<file path="src/rtl/pipe_stage_reg_pkg.sv">
// Shared pipeline definitions: default widths, per-stage field widths and the
// control-bit layout used to pack and unpack the control field.
package pipe_stage_reg_pkg;

  localparam int DEFAULT_DATA_W = 101;
  localparam int DEFAULT_CTRL_W = 9;
  localparam int DEFAULT_CNT_W  = 16;

  // Per-stage field widths for each register boundary
  localparam int IFID_CTRL_W  = 1;
  localparam int IFID_DATA_W  = 64;
  localparam int IDEX_CTRL_W  = 13;
  localparam int IDEX_DATA_W  = 138;
  localparam int EXMEM_CTRL_W = 9;
  localparam int EXMEM_DATA_W = 101;
  localparam int MEMWB_CTRL_W = 2;
  localparam int MEMWB_DATA_W = 69;

  localparam int CTRL_REGWRITE   = 0;
  localparam int CTRL_MEMTOREG   = 1;
  localparam int CTRL_MEMREAD_LO = 2;
  localparam int CTRL_MEMREAD_HI = 3;
  localparam int CTRL_MEMWRITE_LO = 4;
  localparam int CTRL_MEMWRITE_HI = 5;
  localparam int CTRL_JAL        = 6;
  localparam int CTRL_JUMP       = 7;
  localparam int CTRL_JR         = 8;

  typedef enum logic [1:0] {
    STAGE_IFID  = 2'd0,
    STAGE_IDEX  = 2'd1,
    STAGE_EXMEM = 2'd2,
    STAGE_MEMWB = 2'd3
  } stage_e;

  typedef struct packed {
    logic       jr;
    logic       jump;
    logic       jal;
    logic [1:0] mem_write;
    logic [1:0] mem_read;
    logic       mem_to_reg;
    logic       reg_write;
  } exmem_ctrl_t;

  function automatic int stage_ctrl_w(input stage_e stage);
    case (stage)
      STAGE_IFID:  return IFID_CTRL_W;
      STAGE_IDEX:  return IDEX_CTRL_W;
      STAGE_EXMEM: return EXMEM_CTRL_W;
      default:     return MEMWB_CTRL_W;
    endcase
  endfunction

  function automatic int stage_data_w(input stage_e stage);
    case (stage)
      STAGE_IFID:  return IFID_DATA_W;
      STAGE_IDEX:  return IDEX_DATA_W;
      STAGE_EXMEM: return EXMEM_DATA_W;
      default:     return MEMWB_DATA_W;
    endcase
  endfunction

  function automatic logic [EXMEM_CTRL_W-1:0] pack_exmem_ctrl(input exmem_ctrl_t c);
    logic [EXMEM_CTRL_W-1:0] v;
    v = '0;
    v[CTRL_REGWRITE]                      = c.reg_write;
    v[CTRL_MEMTOREG]                      = c.mem_to_reg;
    v[CTRL_MEMREAD_HI:CTRL_MEMREAD_LO]    = c.mem_read;
    v[CTRL_MEMWRITE_HI:CTRL_MEMWRITE_LO]  = c.mem_write;
    v[CTRL_JAL]                           = c.jal;
    v[CTRL_JUMP]                          = c.jump;
    v[CTRL_JR]                            = c.jr;
    return v;
  endfunction

  function automatic exmem_ctrl_t unpack_exmem_ctrl(input logic [EXMEM_CTRL_W-1:0] v);
    exmem_ctrl_t c;
    c.reg_write  = v[CTRL_REGWRITE];
    c.mem_to_reg = v[CTRL_MEMTOREG];
    c.mem_read   = v[CTRL_MEMREAD_HI:CTRL_MEMREAD_LO];
    c.mem_write  = v[CTRL_MEMWRITE_HI:CTRL_MEMWRITE_LO];
    c.jal        = v[CTRL_JAL];
    c.jump       = v[CTRL_JUMP];
    c.jr         = v[CTRL_JR];
    return c;
  endfunction

endpackage

</file>
<file path="src/rtl/pipe_sat_counter.sv">
// Saturating up-counter with synchronous active-high clear; holds at all-ones
// instead of wrapping.
module pipe_sat_counter #(
  parameter int WIDTH = 16
) (
  input  logic             Clk,
  input  logic             Clear,
  input  logic             inc,
  output logic [WIDTH-1:0] count
);

  always_ff @(posedge Clk) begin
    if (Clear) begin
      count <= '0;
    end else if (inc && (count != '1)) begin
      count <= count + WIDTH'(1);
    end
  end

endmodule

</file>
<file path="src/rtl/pipe_stage_reg.sv">
// Pipeline-stage register with valid/ready handshake, optional 2-entry skid,
// synchronous flush and a saturating bubble counter.
module pipe_stage_reg
  import pipe_stage_reg_pkg::*;
#(
  parameter int DATA_W = DEFAULT_DATA_W,
  parameter int CTRL_W = DEFAULT_CTRL_W,
  parameter int SKID   = 1,
  parameter int CNT_W  = DEFAULT_CNT_W
) (
  input  logic              Clk,
  input  logic              Reset,
  input  logic              Flush,
  input  logic              in_valid,
  output logic              in_ready,
  input  logic [CTRL_W-1:0] in_ctrl,
  input  logic [DATA_W-1:0] in_data,
  output logic              out_valid,
  input  logic              out_ready,
  output logic [CTRL_W-1:0] out_ctrl,
  output logic [DATA_W-1:0] out_data,
  output logic [CNT_W-1:0]  bubble_count
);

  logic              m_valid;
  logic [CTRL_W-1:0] m_ctrl;
  logic [DATA_W-1:0] m_data;
  logic              accept;
  logic              emit;

  assign accept = in_valid & in_ready;
  assign emit   = m_valid & out_ready;

  generate
    if (SKID != 0) begin : g_skid
      logic              s_valid;
      logic [CTRL_W-1:0] s_ctrl;
      logic [DATA_W-1:0] s_data;

      // Ready depends only on skid occupancy, so out_ready never reaches in_ready
      assign in_ready = !s_valid;

      always_ff @(posedge Clk) begin
        if (Reset) begin
          m_valid <= 1'b0;
          m_ctrl  <= '0;
          m_data  <= '0;
          s_valid <= 1'b0;
          s_ctrl  <= '0;
          s_data  <= '0;
        end else if (Flush) begin
          m_valid <= 1'b0;
          s_valid <= 1'b0;
        end else if (!m_valid || emit) begin
          if (s_valid) begin
            m_valid <= 1'b1;
            m_ctrl  <= s_ctrl;
            m_data  <= s_data;
            s_valid <= accept;
            if (accept) begin
              s_ctrl <= in_ctrl;
              s_data <= in_data;
            end
          end else begin
            m_valid <= accept;
            if (accept) begin
              m_ctrl <= in_ctrl;
              m_data <= in_data;
            end
          end
        end else if (accept) begin
          s_valid <= 1'b1;
          s_ctrl  <= in_ctrl;
          s_data  <= in_data;
        end
      end
    end else begin : g_single
      assign in_ready = !m_valid | out_ready;

      always_ff @(posedge Clk) begin
        if (Reset) begin
          m_valid <= 1'b0;
          m_ctrl  <= '0;
          m_data  <= '0;
        end else if (Flush) begin
          m_valid <= 1'b0;
        end else if (!m_valid || emit) begin
          m_valid <= accept;
          if (accept) begin
            m_ctrl <= in_ctrl;
            m_data <= in_data;
          end
        end
      end
    end
  endgenerate

  // A bubble must never carry live control bits such as RegWrite or MemWrite
  assign out_valid = m_valid;
  assign out_ctrl  = m_valid ? m_ctrl : '0;
  assign out_data  = m_data;

  pipe_sat_counter #(
    .WIDTH(CNT_W)
  ) u_bubble_cnt (
    .Clk  (Clk),
    .Clear(Reset),
    .inc  (!m_valid & out_ready),
    .count(bubble_count)
  );

endmodule

</file>
<file path="config.mk">
export PLATFORM = ihp-sg13g2
export DESIGN_NAME = pipe_stage_reg
export DESIGN_NICKNAME = d
export VERILOG_FILES = /design/src/rtl/pipe_stage_reg_pkg.sv /design/src/rtl/pipe_sat_counter.sv /design/src/rtl/pipe_stage_reg.sv
export SDC_FILE = /design/constraint.sdc
export NUM_CORES = 1
export LEC_CHECK = 0
export ABC_CLOCK_PERIOD_IN_PS = 2100
export BUFFER_PORTS_ARGS = -buffer_cell sg13g2_buf_2
export CORE_ASPECT_RATIO = 1.1
export CORE_MARGIN = 20
export CORE_UTILIZATION = 55
export CTS_CLUSTER_DIAMETER = 200
export DETAILED_ROUTE_END_ITERATION = 8
export GPL_ROUTABILITY_DRIVEN = 0
export PLACE_DENSITY = 0.88
export SLEW_MARGIN = 5
export SYNTH_ARGS = -nofsm -noshare
export SYNTH_HDL_FRONTEND = slang
export SYNTH_SLANG_ARGS = --single-unit
</file>
<file path="constraint.sdc">
create_clock -name Clk -period 2.1 [get_ports Clk]
set_clock_uncertainty 0.15 [all_clocks]
set_input_delay 0.42 -clock Clk [delete_from_list [all_inputs] [get_ports Clk]]
set_output_delay 0.42 -clock Clk [all_outputs]
set_load 0.02 [all_outputs]
</file>
==> results of run 1 <==
where the power goes:
part,internal [uW],switching (uW)
Sequential,6330,56.2
Clock,2530,1310
Combinational,282,417
Total,9140,1790
critical path: stages, from the launching register on:
cell,delay (ns)
dfrbpq_1,0.31
buf_2,0.21
buf_1,0.24
buf_1,0.27
mux2_1,0.21
nor2_1,0.08
nor3_1,0.05
layout by cell type (no fill, tap or decap), drive strengths merged, types with 4 or more instances in the layout:
cell and n:
nand2 225, o21ai 7, tiehi 238, nor2 232
dfrbpq 238, nor2b 5, a21oi 123, inv 11
mux2 113, and2 9, nand3 4, nor3 124
buf 434
sequential cells by signal (all words and copies together), names as in the netlist:
name	count
g_skid.s_data	101
m_ctrl	9
g_skid.s_valid	1
u_bubble_cnt.count	16
out_data	101
out_valid	1
g_skid.s_ctrl	9
cell type report:
type                    instances  share of cell area [%]
clock buffers                  41                    6.25
clock inverters                 1                  0.0272
inverters                      10                   0.204
multi-input cells             862                    30.5
flip-flops and latches        238                    43.8
tie cells                     238                    6.49
repair buffers                393                    12.8
routing by layer:
| layer | track usage, % | up-vias | part of all wire [%] |
|---|---|---|---|
| Metal1 | - | 5116 | - |
| Metal2 | 28.6 | 4374 | 56 |
| Metal3 | 15.1 | 256 | 40 |
| Metal4 | 0.366 | 2 | 3.8 |
| Metal5 | 0 | - | 0.0045 |
path summary, 6_finish.rpt:
kind	to	slack, ns
max	out_data[2]	0.45
min	g_skid.s_data[41]	0.15
max reg2reg	out_data[2]	0.45
min reg2reg	g_skid.s_data[41]	0.15
metrics by stage:
stage	util [%]	hold slack, ns	total power (uW)	setup WS (ns)	instance area (um2)
after floorplan	-	0.128	6810	0.632	22400
after global placement	67.6	0.135	7100	0.388	25000
after detailed placement	67.6	0.140	7120	0.315	25000
after CTS	72.1	0.140	11000	0.411	26600
after global routing	72.1	0.131	11200	0.278	26600
final	72.1	0.146	10900	0.447	26600
cell families after synthesis:
| group | Yosys count | synth area share [%] |
|---|---|---|
| DFF | 238 | 56.4 |
| muxes | 113 | 9.92 |
| buffers and inverters | 107 | 4.26 |
| other | 1 | 0.0351 |
| AOI/OAI and AO/OA | 131 | 5.78 |
| and+or+nand+nor | 618 | 23.6 |
==> results.txt, run 1 <==
----------------------------------------------------
[Clock network]
  Clock Root Buffer ... buf_8
  Maximum buffer depth of the clock tree ... 3
  Depth of the CTS H-tree ... 3
  Post-cts gate resize count ... 0
  Number of hold-repair buffers added at the cts stage ... 0
  Clock latency of the later-clocked register in the worst-skew pair ... 0.28 ns
  Post-CTS clock slew at the launch and capture registers of the worst setup and hold paths ... 0.03 ns
  Clock sinks ... 238
  CTS tree ... built
  TritonCTS Buffers ... 39
  Post-CTS Setup Bufs ... 0

[Worst setup path]
  Worst Path Class, Setup ... register to register
  Worst-path fanout max ... 8
  Reg2Reg Depth ... 6
  Critical R2R Launch ... g_skid.s_valid
  Nature of the critical path startpoint ... register
  Worst setup EP type ... register
  Startpoint of the worst setup timing path ... g_skid.s_valid
  Data arrival time at the worst-slack endpoint ... approximately 1.7 ns
  Data required time of the worst path ... 2.11 ns

[Detailed routing]
  Detailed-route via count ... 9748
  Metal2 routed wirelength after detailed routing ... 25.0 mm
  Drt via density ... between 5 and 6
  WL Metal4 ... 1.67 mm
  DR iter-0 viols ... around 660
  DRT Pass-1 Iters ... 5
  Metal3 wire length ... about 18 mm
  Detail Route Antenna Nets ... 0
  Avg WL per Cell ... roughly 25 um
  Number of DRC violations after detailed routing ... 0
  Total wire length after detailed routing ... 44.4 mm

[Layout]
  FF/Latch Area ... 0.0117 mm2
  Relative area change from synthesis to final layout ... 28.9%
  Count of inserted antenna diode cells ... 0
  Fraction of final layout cells sized beyond drive strength 1 ... between 15 and 20%
  Final Non-Filler Cells ... roughly 1800
  Number of fill cells in the layout ... 1605
  Total area of multi-input combinational cells ... slightly above 0.008 mm2
  NumNets Final ... about 1900

[Timing]
  Worst max-slew margin expressed relative to the limit ... between 80% and 90%
  Max-fanout violation count ... 0
  Max Fclk ... between 0.6 and 0.7 GHz
  Worst-margin pin slew ... approximately 0.45 ns
  Final worst-path cycle share ... about 79%
  Fin. Hold Viols ... 0
  Number of endpoints failing setup at the final stage ... 0
  Unrepaired setup endpoints after global routing ... no
  Setup Total Neg Slack ... 0 ns
  Final critical-path required period ... between 1.5 and 2 ns
  Number of pins exceeding their max-slew limit in the final report ... 0

[Synth]
  Syn Inst Count ... 1208
  Post-synth top area share ... around 56%
  Count of state elements after synthesis ... between 200 and 250
  Leading cell type by number of instances after synthesis ... dfrbpq_1
  Synthesized area divided by synthesized cell count ... about 17 um2
  Most instantiated flip-flop cell in the synthesis netlist ... dfrbpq_1
  Yosys synthesis warning count ... 1
  Sequential-to-total area share from yosys stat ... a little under three fifths
  Most area-consuming cells after synthesis ... dfrbpq_1 56%, mux2_1 9.9%, nor2_1 8.1%
  Cell area after technology mapping ... about 0.021 mm2
  Post-synthesis cell type with the largest combined area ... dfrbpq_1
  Distinct cell type count of the synthesized netlist ... 30
  Top cell types by occurrence after synthesis ... 238 x dfrbpq_1, 230 x nor2_1, 225 x nand2_1

[Status]
  Result of the run ... completed

[Global routing]
  All-layer global routing usage ... about a tenth
  Grt total ovfl ... 0
  Number of global-route vias before repair ... 9900
  Number of antenna violations at the first check in global routing ... 0
  First-pass GRT wire length ... around 68 mm
  Maximum number of pins on one net before global-route repair ... 9

[Hold path]
  Hold path depth ... 2
  Hold Path Class ... register to register
  Critical hold path startpoint ... g_skid.s_data[41]

[Die]
  Top-level port count ... 243
  Initial core utilization ... a little under three fifths
  Width of the die ... ~220 um
  Area of the die ... ~0.055 mm2
  Tapcell count ... 0
  Rows ... 53
  Die Y-Extent ... between 200 and 250 um
  Core region area ... ~0.037 mm2

[Placement]
  Final HPWL from detailed placement ... approximately 36 mm
  Number of buffer cells added on primary ports ... between 200 and 250
  # placed instances ... ~1700

[Power]
  Total power per unit cell area ... ~400 mW/mm2
  Maximum vdd drop ... 0.0143 V
  Standby leakage power ... around 0.82 uW

[Job]
  Max-Cap Viols ... 0

----------------------------------------------------
(Power assumes the default switching activity.)
==> run 2: changes to the inputs <==
Settings changed: ABC_AREA from default to 1, ABC_CLOCK_PERIOD_IN_PS 2100 to 1530.
Clock period 2.1 ns to 1.53 ns, I/O delays scaled along.
==> results.txt, run 2 <==
----------------------------------------------------
[Worst setup path]
  Nature of the critical path startpoint ... register
  Reg2Reg Depth ... 11
  Buffers plus inverters on the worst setup path ... 1
  Worst Path Class, Setup ... register to register
  Setup slack on the worst flop-to-flop path ... -0.19 ns
  Worst-path fanout max ... 4
  Worst-path cell chain ... nand2_2 > nor3_2 > nand4_1 > nor3_2 > nand4_1 > nor3_2 > nand3_1 > nand2_2 > buf_8 > nand2_2 > a21oi_2
  Data required time of the worst path ... between 1.5 and 2 ns
  Cell with the largest stage delay on the worst path ... dfrbpq_2
  Largest stage delay on the critical path ... roughly 0.18 ns
  Endpoint of the most critical register-to-register path ... u_bubble_cnt.count[13]
  Worst setup EP type ... register
  Data arrival time at the worst-slack endpoint ... 1.73 ns
  Worst setup endpoint ... u_bubble_cnt.count[13]
  Top delay family on crit path ... simple AND/OR/NAND/NOR gates
  Critical R2R Launch ... u_bubble_cnt.count[1]
  Startpoint of the worst setup timing path ... u_bubble_cnt.count[1]
  Stages on worst setup path ... 11

[Detailed routing]
  Total wire length after detailed routing ... roughly 45 mm
  Avg WL per Cell ... between 20 and 25 um
  DR iter-0 viols ... roughly 740
  Number of DRC violations after detailed routing ... 0
  Drt via density ... ~5.4
  Detail Route Antenna Nets ... 0
  DRT Pass-1 Iters ... 5
  Detailed-route via count ... roughly 11000

[Timing]
  Unrepaired setup endpoints after global routing ... yes
  Number of pins exceeding their max-slew limit in the final report ... 0
  Final worst-path cycle share ... 113%
  Worst-margin pin slew ... 0.184 ns
  Number of endpoints failing setup at the final stage ... 14
  Max-fanout violation count ... 0
  Fin. Hold Viols ... 0
  Max Fclk ... slightly below 0.6 GHz
  Final critical-path required period ... 1.72 ns
  Worst max-slew margin expressed relative to the limit ... between 90% and 100%
  Post-route worst setup slack ... -0.194 ns
  Worst hold slack across all endpoints ... between 0.04 and 0.05 ns

[Placement]
  Number of buffer cells added on primary ports ... roughly 240
  Total placed instance area ... 0.0258 mm2
  Final HPWL from detailed placement ... about 35 mm

[Layout]
  Count of inserted antenna diode cells ... 0
  Relative area change from synthesis to final layout ... 33.9%
  Fraction of final layout cells sized beyond drive strength 1 ... about a fifth
  Leading cell type in the layout, fill and taps excluded ... o21ai_1
  Number of fill cells in the layout ... 1521
  Final standard cell area without fillers ... between 0.02 and 0.03 mm2
  Most frequent cells in the layout ... 333 x o21ai_1, 285 x buf_2, 242 x inv_1, 238 x tiehi, 234 x dfrbpq_1
  NumNets Final ... 2095

[Power]
  Maximum vdd drop ... about 0.013 V
  Standby leakage power ... 0.741 uW
  Total power per unit cell area ... between 500 and 600 mW/mm2

[Synth]
  Distinct cell type count of the synthesized netlist ... 22
  Post-synthesis cell type with the largest combined area ... dfrbpq_1
  Synthesized area divided by synthesized cell count ... between 15 and 20 um2
  Most instantiated flip-flop cell in the synthesis netlist ... dfrbpq_1
  Leading cell type by number of instances after synthesis ... o21ai_1
  Sequential-to-total area share from yosys stat ... 56.7%
  Yosys synthesis warning count ... 1
  Syn Inst Count ... roughly 1400
  Top cell types by occurrence after synthesis ... 333 x o21ai_1, 243 x inv_1, 238 x dfrbpq_1
  Post-synth top area share ... 56.7%
  Count of state elements after synthesis ... 238
  Most area-consuming cells after synthesis ... dfrbpq_1 57%, o21ai_1 15%, a21oi_1 10%
  Cell area after technology mapping ... ~0.02 mm2

[Status]
  Result of the run ... finished with violations
  Failing checks ... negative setup slack

[Global routing]
  Maximum number of pins on one net before global-route repair ... 9
  Number of antenna violations at the first check in global routing ... 0
  All-layer global routing usage ... between 10 and 15%
  First-pass GRT wire length ... about 71 mm
  Grt total ovfl ... 0
  Number of global-route vias before repair ... ~11000

[Job]
  Max-Cap Viols ... 0

[Die]
  Top-level port count ... ~240
  Core region area ... between 0.03 and 0.04 mm2
  Initial core utilization ... between 50 and 60%
  Rows ... 52
  Width of the die ... around 220 um
  Area of the die ... approximately 0.054 mm2
  Die Y-Extent ... 243 um
  Tapcell count ... 0

[Clock network]
  Depth of the CTS H-tree ... 3
  Clock sinks ... approximately 240
  Clock latency of the later-clocked register in the worst-skew pair ... roughly 0.29 ns
  Clock Root Buffer ... buf_8
  TritonCTS Buffers ... 39
  Number of hold-repair buffers added at the cts stage ... 0
  Maximum buffer depth of the clock tree ... 3
  CTS tree ... built
  Post-CTS clock slew at the launch and capture registers of the worst setup and hold paths ... 0.03 ns

[Hold path]
  Hold Path Class ... input port to register

----------------------------------------------------
run 2: changes by cell type in the layout (fill, tap and decap cells not counted), moves of 12 or more:
cell,previous run,this run
buf_2,260,285
a21oi_1,123,224
buf_4,8,28
nand3_1,4,16
o21ai_1,7,333
nor2_1,230,11
nor2_2,2,14
nand2_1,225,136
mux2_1,113,0
buf_8,10,28
inv_1,10,242
nor3_1,122,2
run 2: what timing repair did:
item	in CTS	in global routing
setup endpoints to repair	17	20
setup buffers	3	2
gates resized for setup	10	9
pin swaps	5	4
hold endpoints to repair	0	0
run 2: power breakdown:
part / total (uW) / switching, uW / internal [uW]
clock network: 5240 / 1770 / 3470
registers: 8820 / 79.2 / 8740
logic: 1130 / 701 / 427
total: 15200 / 2550 / 12600
run 2: worst reg2reg max path, stage delays in order, from the launching register on:
cell	delay, ns
dfrbpq_2	0.18
nand2_2	0.06
nor3_2	0.12
nand4_1	0.16
nor3_2	0.13
nand4_1	0.17
nor3_2	0.12
nand3_1	0.16
nand2_2	0.12
buf_8	0.11
nand2_2	0.05
a21oi_2	0.07
run 2: worst min-delay path by stage:
stage / slack, ns / cells past startpoint / startpoint / to
floorplan: 0.12 / 2 / m_ctrl[8] / m_ctrl[8]
global placement: 0.12 / 2 / out_data[38] / out_data[38]
detailed placement: 0.13 / 2 / out_data[98] / out_data[98]
CTS: 0.02 / 2 / Reset / u_bubble_cnt.count[10]
global route: 0.02 / 2 / Reset / u_bubble_cnt.count[10]
finish: 0.04 / 2 / Reset / u_bubble_cnt.count[10]
run 2: metrics by stage:
stage / setup TNS [ns] / setup WS, ns / power, uW / utilization, % / instances
2_1_floorplan: -4.57 / -0.318 / 9460 / - / 1589
3_3_place_gp: -1.07 / -0.0883 / 9930 / 71.3 / 1936
3_5_place_dp: -2.79 / -0.214 / 9980 / 71.3 / 1936
4_1_cts: -2.32 / -0.184 / 15200 / 76.1 / 1981
5_1_grt: -5.30 / -0.377 / 15600 / 76.2 / 1981
6_report: -2.52 / -0.194 / 15200 / 76.2 / 1981
run 2: cell families (layout without fill, tap and decap cells):
kind of cell | Yosys count | count (layout) | share of synthesized area (%)
XOR/XNOR | 11 | 11 | 0.776
other | 1 | 238 | 0.0353
flip-flops | 238 | 238 | 56.7
AO/OA/AOI/OAI | 560 | 560 | 24.7
AND/OR/NAND/NOR | 193 | 193 | 7.37
buffers and inverters | 349 | 741 | 10.4
run 2: final cells by class:
| cell class | instances | area (um2) | area share [%] |
|---|---|---|---|
| sequential | 238 | 11700 | 42.4 |
| clock buffer | 41 | 1660 | 6.04 |
| multi-input combinational | 764 | 6800 | 24.7 |
| tie | 238 | 1730 | 6.27 |
| clock inverter | 1 | 7.26 | 0.0264 |
| timing repair buffer | 454 | 4330 | 15.7 |
| inverter | 245 | 1350 | 4.90 |
run 2: metal layers:
metal,wire (um),vias to the layer above,global-route usage [%]
Metal1,-,5607,-
Metal2,25200,4810,29.7
Metal3,17500,355,14.9
Metal4,2380,2,0.783
Metal5,0,-,0
==> run 3: changes to the inputs <==
Settings changed: ABC_CLOCK_PERIOD_IN_PS 1530 to 1600, CAP_MARGIN from default to 15, CTS_BUF_LIST from default to sg13g2_buf_8.
Clock period 1.53 ns to 1.6 ns, I/O delays scaled along.
==> results.txt, run 3 (synthesis results as in run 2) <==
----------------------------------------------------
[Status]
  Result of the run ... finished with violations
  Failing checks ... negative setup slack

[Global routing]
  Number of global-route vias before repair ... roughly 10000
  All-layer global routing usage ... a little over a tenth
  Maximum number of pins on one net before global-route repair ... 9
  Number of antenna violations at the first check in global routing ... 0
  Grt total ovfl ... 0
  First-pass GRT wire length ... between 60 and 70 mm

[Die]
  Core region area ... 0.0361 mm2
  Tapcell count ... 0
  Area of the die ... between 0.05 and 0.06 mm2
  Die Y-Extent ... between 200 and 250 um
  Rows ... 52
  Top-level port count ... about 240
  Width of the die ... approximately 220 um
  Initial core utilization ... between 50% and 60%

[Timing]
  Worst-margin pin slew ... approximately 0.28 ns
  Max-fanout violation count ... 0
  Unrepaired setup endpoints after global routing ... yes
  Final worst-path cycle share ... 116%
  Final critical-path required period ... around 1.9 ns
  Number of pins exceeding their max-slew limit in the final report ... 0
  Post-route worst setup slack ... -0.257 ns
  Max Fclk ... 0.539 GHz
  Number of endpoints failing setup at the final stage ... 14
  Worst max-slew margin expressed relative to the limit ... between 80% and 90%
  Fin. Hold Viols ... 0
  Setup Total Neg Slack ... -2.82 ns

[Detailed routing]
  WL Metal4 ... roughly 2.0 mm
  Detail Route Antenna Nets ... 0
  DR iter-0 viols ... a little over 700
  Number of DRC violations after detailed routing ... 0
  Metal2 routed wirelength after detailed routing ... approximately 25 mm
  Detailed-route via count ... ~11000
  Total wire length after detailed routing ... around 45 mm
  DRT Pass-1 Iters ... 5
  Drt via density ... 5.37
  Metal3 wire length ... ~18 mm
  Avg WL per Cell ... around 22 um

[Clock network]
  CTS tree ... built
  TritonCTS Buffers ... 39
  Clock latency of the later-clocked register in the worst-skew pair ... about 0.27 ns
  Depth of the CTS H-tree ... 3
  Post-CTS clock slew at the launch and capture registers of the worst setup and hold paths ... 0.03 ns
  Number of hold-repair buffers added at the cts stage ... 0
  Clock Root Buffer ... buf_8
  Maximum buffer depth of the clock tree ... 3
  Clock sinks ... ~240

[Placement]
  DP Worst Slack ... -0.151 ns
  Total placed instance area ... 0.0258 mm2
  Number of buffer cells added on primary ports ... between 200 and 250
  Final HPWL from detailed placement ... between 30 and 40 mm

[Power]
  Standby leakage power ... about 0.75 uW
  Portion of total power attributed to combinational logic ... ~8.5%
  Total power per unit cell area ... ~480 mW/mm2
  Maximum vdd drop ... 0.00719 V
  Share of total power in the clock network ... 26.2%
  Internal Power ... between 10000 and 15000 uW
  Switching power summed over all nets ... 2230 uW
  Share of power burned in registers ... between 60 and 70%
  Share of total power consumed by net switching ... between 10% and 20%

[Worst setup path]
  Data required time of the worst path ... around 1.6 ns
  Buffers plus inverters on the worst setup path ... 3
  Top delay family on crit path ... simple AND/OR/NAND/NOR gates
  Setup slack on the worst flop-to-flop path ... -0.26 ns
  Worst setup EP type ... register
  Nature of the critical path startpoint ... register
  Cell with the largest stage delay on the worst path ... dfrbpq_2
  Worst-path fanout max ... 3
  Stages on worst setup path ... 14
  Worst Path Class, Setup ... register to register
  Worst-path cell chain ... nand2_2 > nor3_2 > nand4_1 > nor3_2 > nand4_1 > nor3_2 > nand3_1 > buf_1 > nand2_2 > buf_1 > buf_8 > nand2_2 > nand2_1 > nor2_1
  Largest stage delay on the critical path ... ~0.19 ns
  Reg2Reg Depth ... 14
  Data arrival time at the worst-slack endpoint ... ~1.9 ns

[Layout]
  Count of inserted antenna diode cells ... 0
  Fraction of final layout cells sized beyond drive strength 1 ... approximately a fifth
  NumNets Final ... approximately 2100
  Final standard cell area without fillers ... between 0.02 and 0.03 mm2
  Leading cell type in the layout, fill and taps excluded ... o21ai_1
  Relative area change from synthesis to final layout ... 31.5%
  Most frequent cells in the layout ... 333 x o21ai_1, 266 x buf_2, 242 x inv_1, 238 x tiehi, 234 x dfrbpq_1

[Hold path]
  Hold Path Class ... input port to register
  Hold path depth ... 2

[Job]
  Max-Cap Viols ... 0

----------------------------------------------------
[run 3: cell types whose count changed in the layout (fill, tap and decap cells not counted), moves of 3 or more]
cell    delta
buf_4      -7
buf_16    -31
buf_2     -19
nor2_1     +3
buf_1     +49
nor2_2     -3
buf_8     +35
[run 3: power by group through the flow]
stage | sequential, uW | clock [uW] | combinational [uW]
2_1_floorplan | 8590 | 0 | 452
3_3_place_gp | 8490 | 0 | 1010
3_5_place_dp | 8500 | 0 | 1050
4_1_cts | 8420 | 3410 | 1070
5_1_grt | 8430 | 3630 | 1210
6_report | 8420 | 3370 | 1100
[run 3: routing by layer]
layer / track usage, % / share of wire [%] / vias up
Metal5: 0 / 0 / -
Metal4: 0.0653 / 4.5 / 0
Metal3: 14.7 / 40 / 359
Metal2: 29.0 / 56 / 4777
Metal1: - / - / 5652
[run 3: metrics by stage]
stage	total power (uW)	instances	hold WS, ns	utilization (%)
2_1_floorplan	9040	1589	0.116	-
3_3_place_gp	9500	1951	0.124	71.5
3_5_place_dp	9550	1953	0.128	71.5
4_1_cts	12900	2003	0.0575	74.5
5_1_grt	13300	2008	0.0592	74.8
6_report	12900	2008	0.0887	74.8
[run 3: path summary, 6_finish.rpt]
| path | start | endpoint |
|---|---|---|
| worst max-delay path | u_bubble_cnt.count[1] | u_bubble_cnt.count[0] |
| worst min register to register | out_data[17] | out_data[17] |
| worst max register to register | u_bubble_cnt.count[1] | u_bubble_cnt.count[0] |
| worst min-delay path | Reset | u_bubble_cnt.count[12] |
[run 3: timing repair]
action,4_1_cts,5_1_grt
resized for setup,5,17
pin swaps,5,11
setup buffers,9,6
setup endpoints to repair,14,17
[run 3: cell type report]
cell class,instances,area (um2)
Tie cell,238,1730
Sequential cell,238,11700
Timing Repair Buffer,481,4520
Inverter,245,1350
Fill cell,1559,9090
Multi-Input combinational cell,764,6800
Clock buffer,41,967
Clock inverter,1,7.26
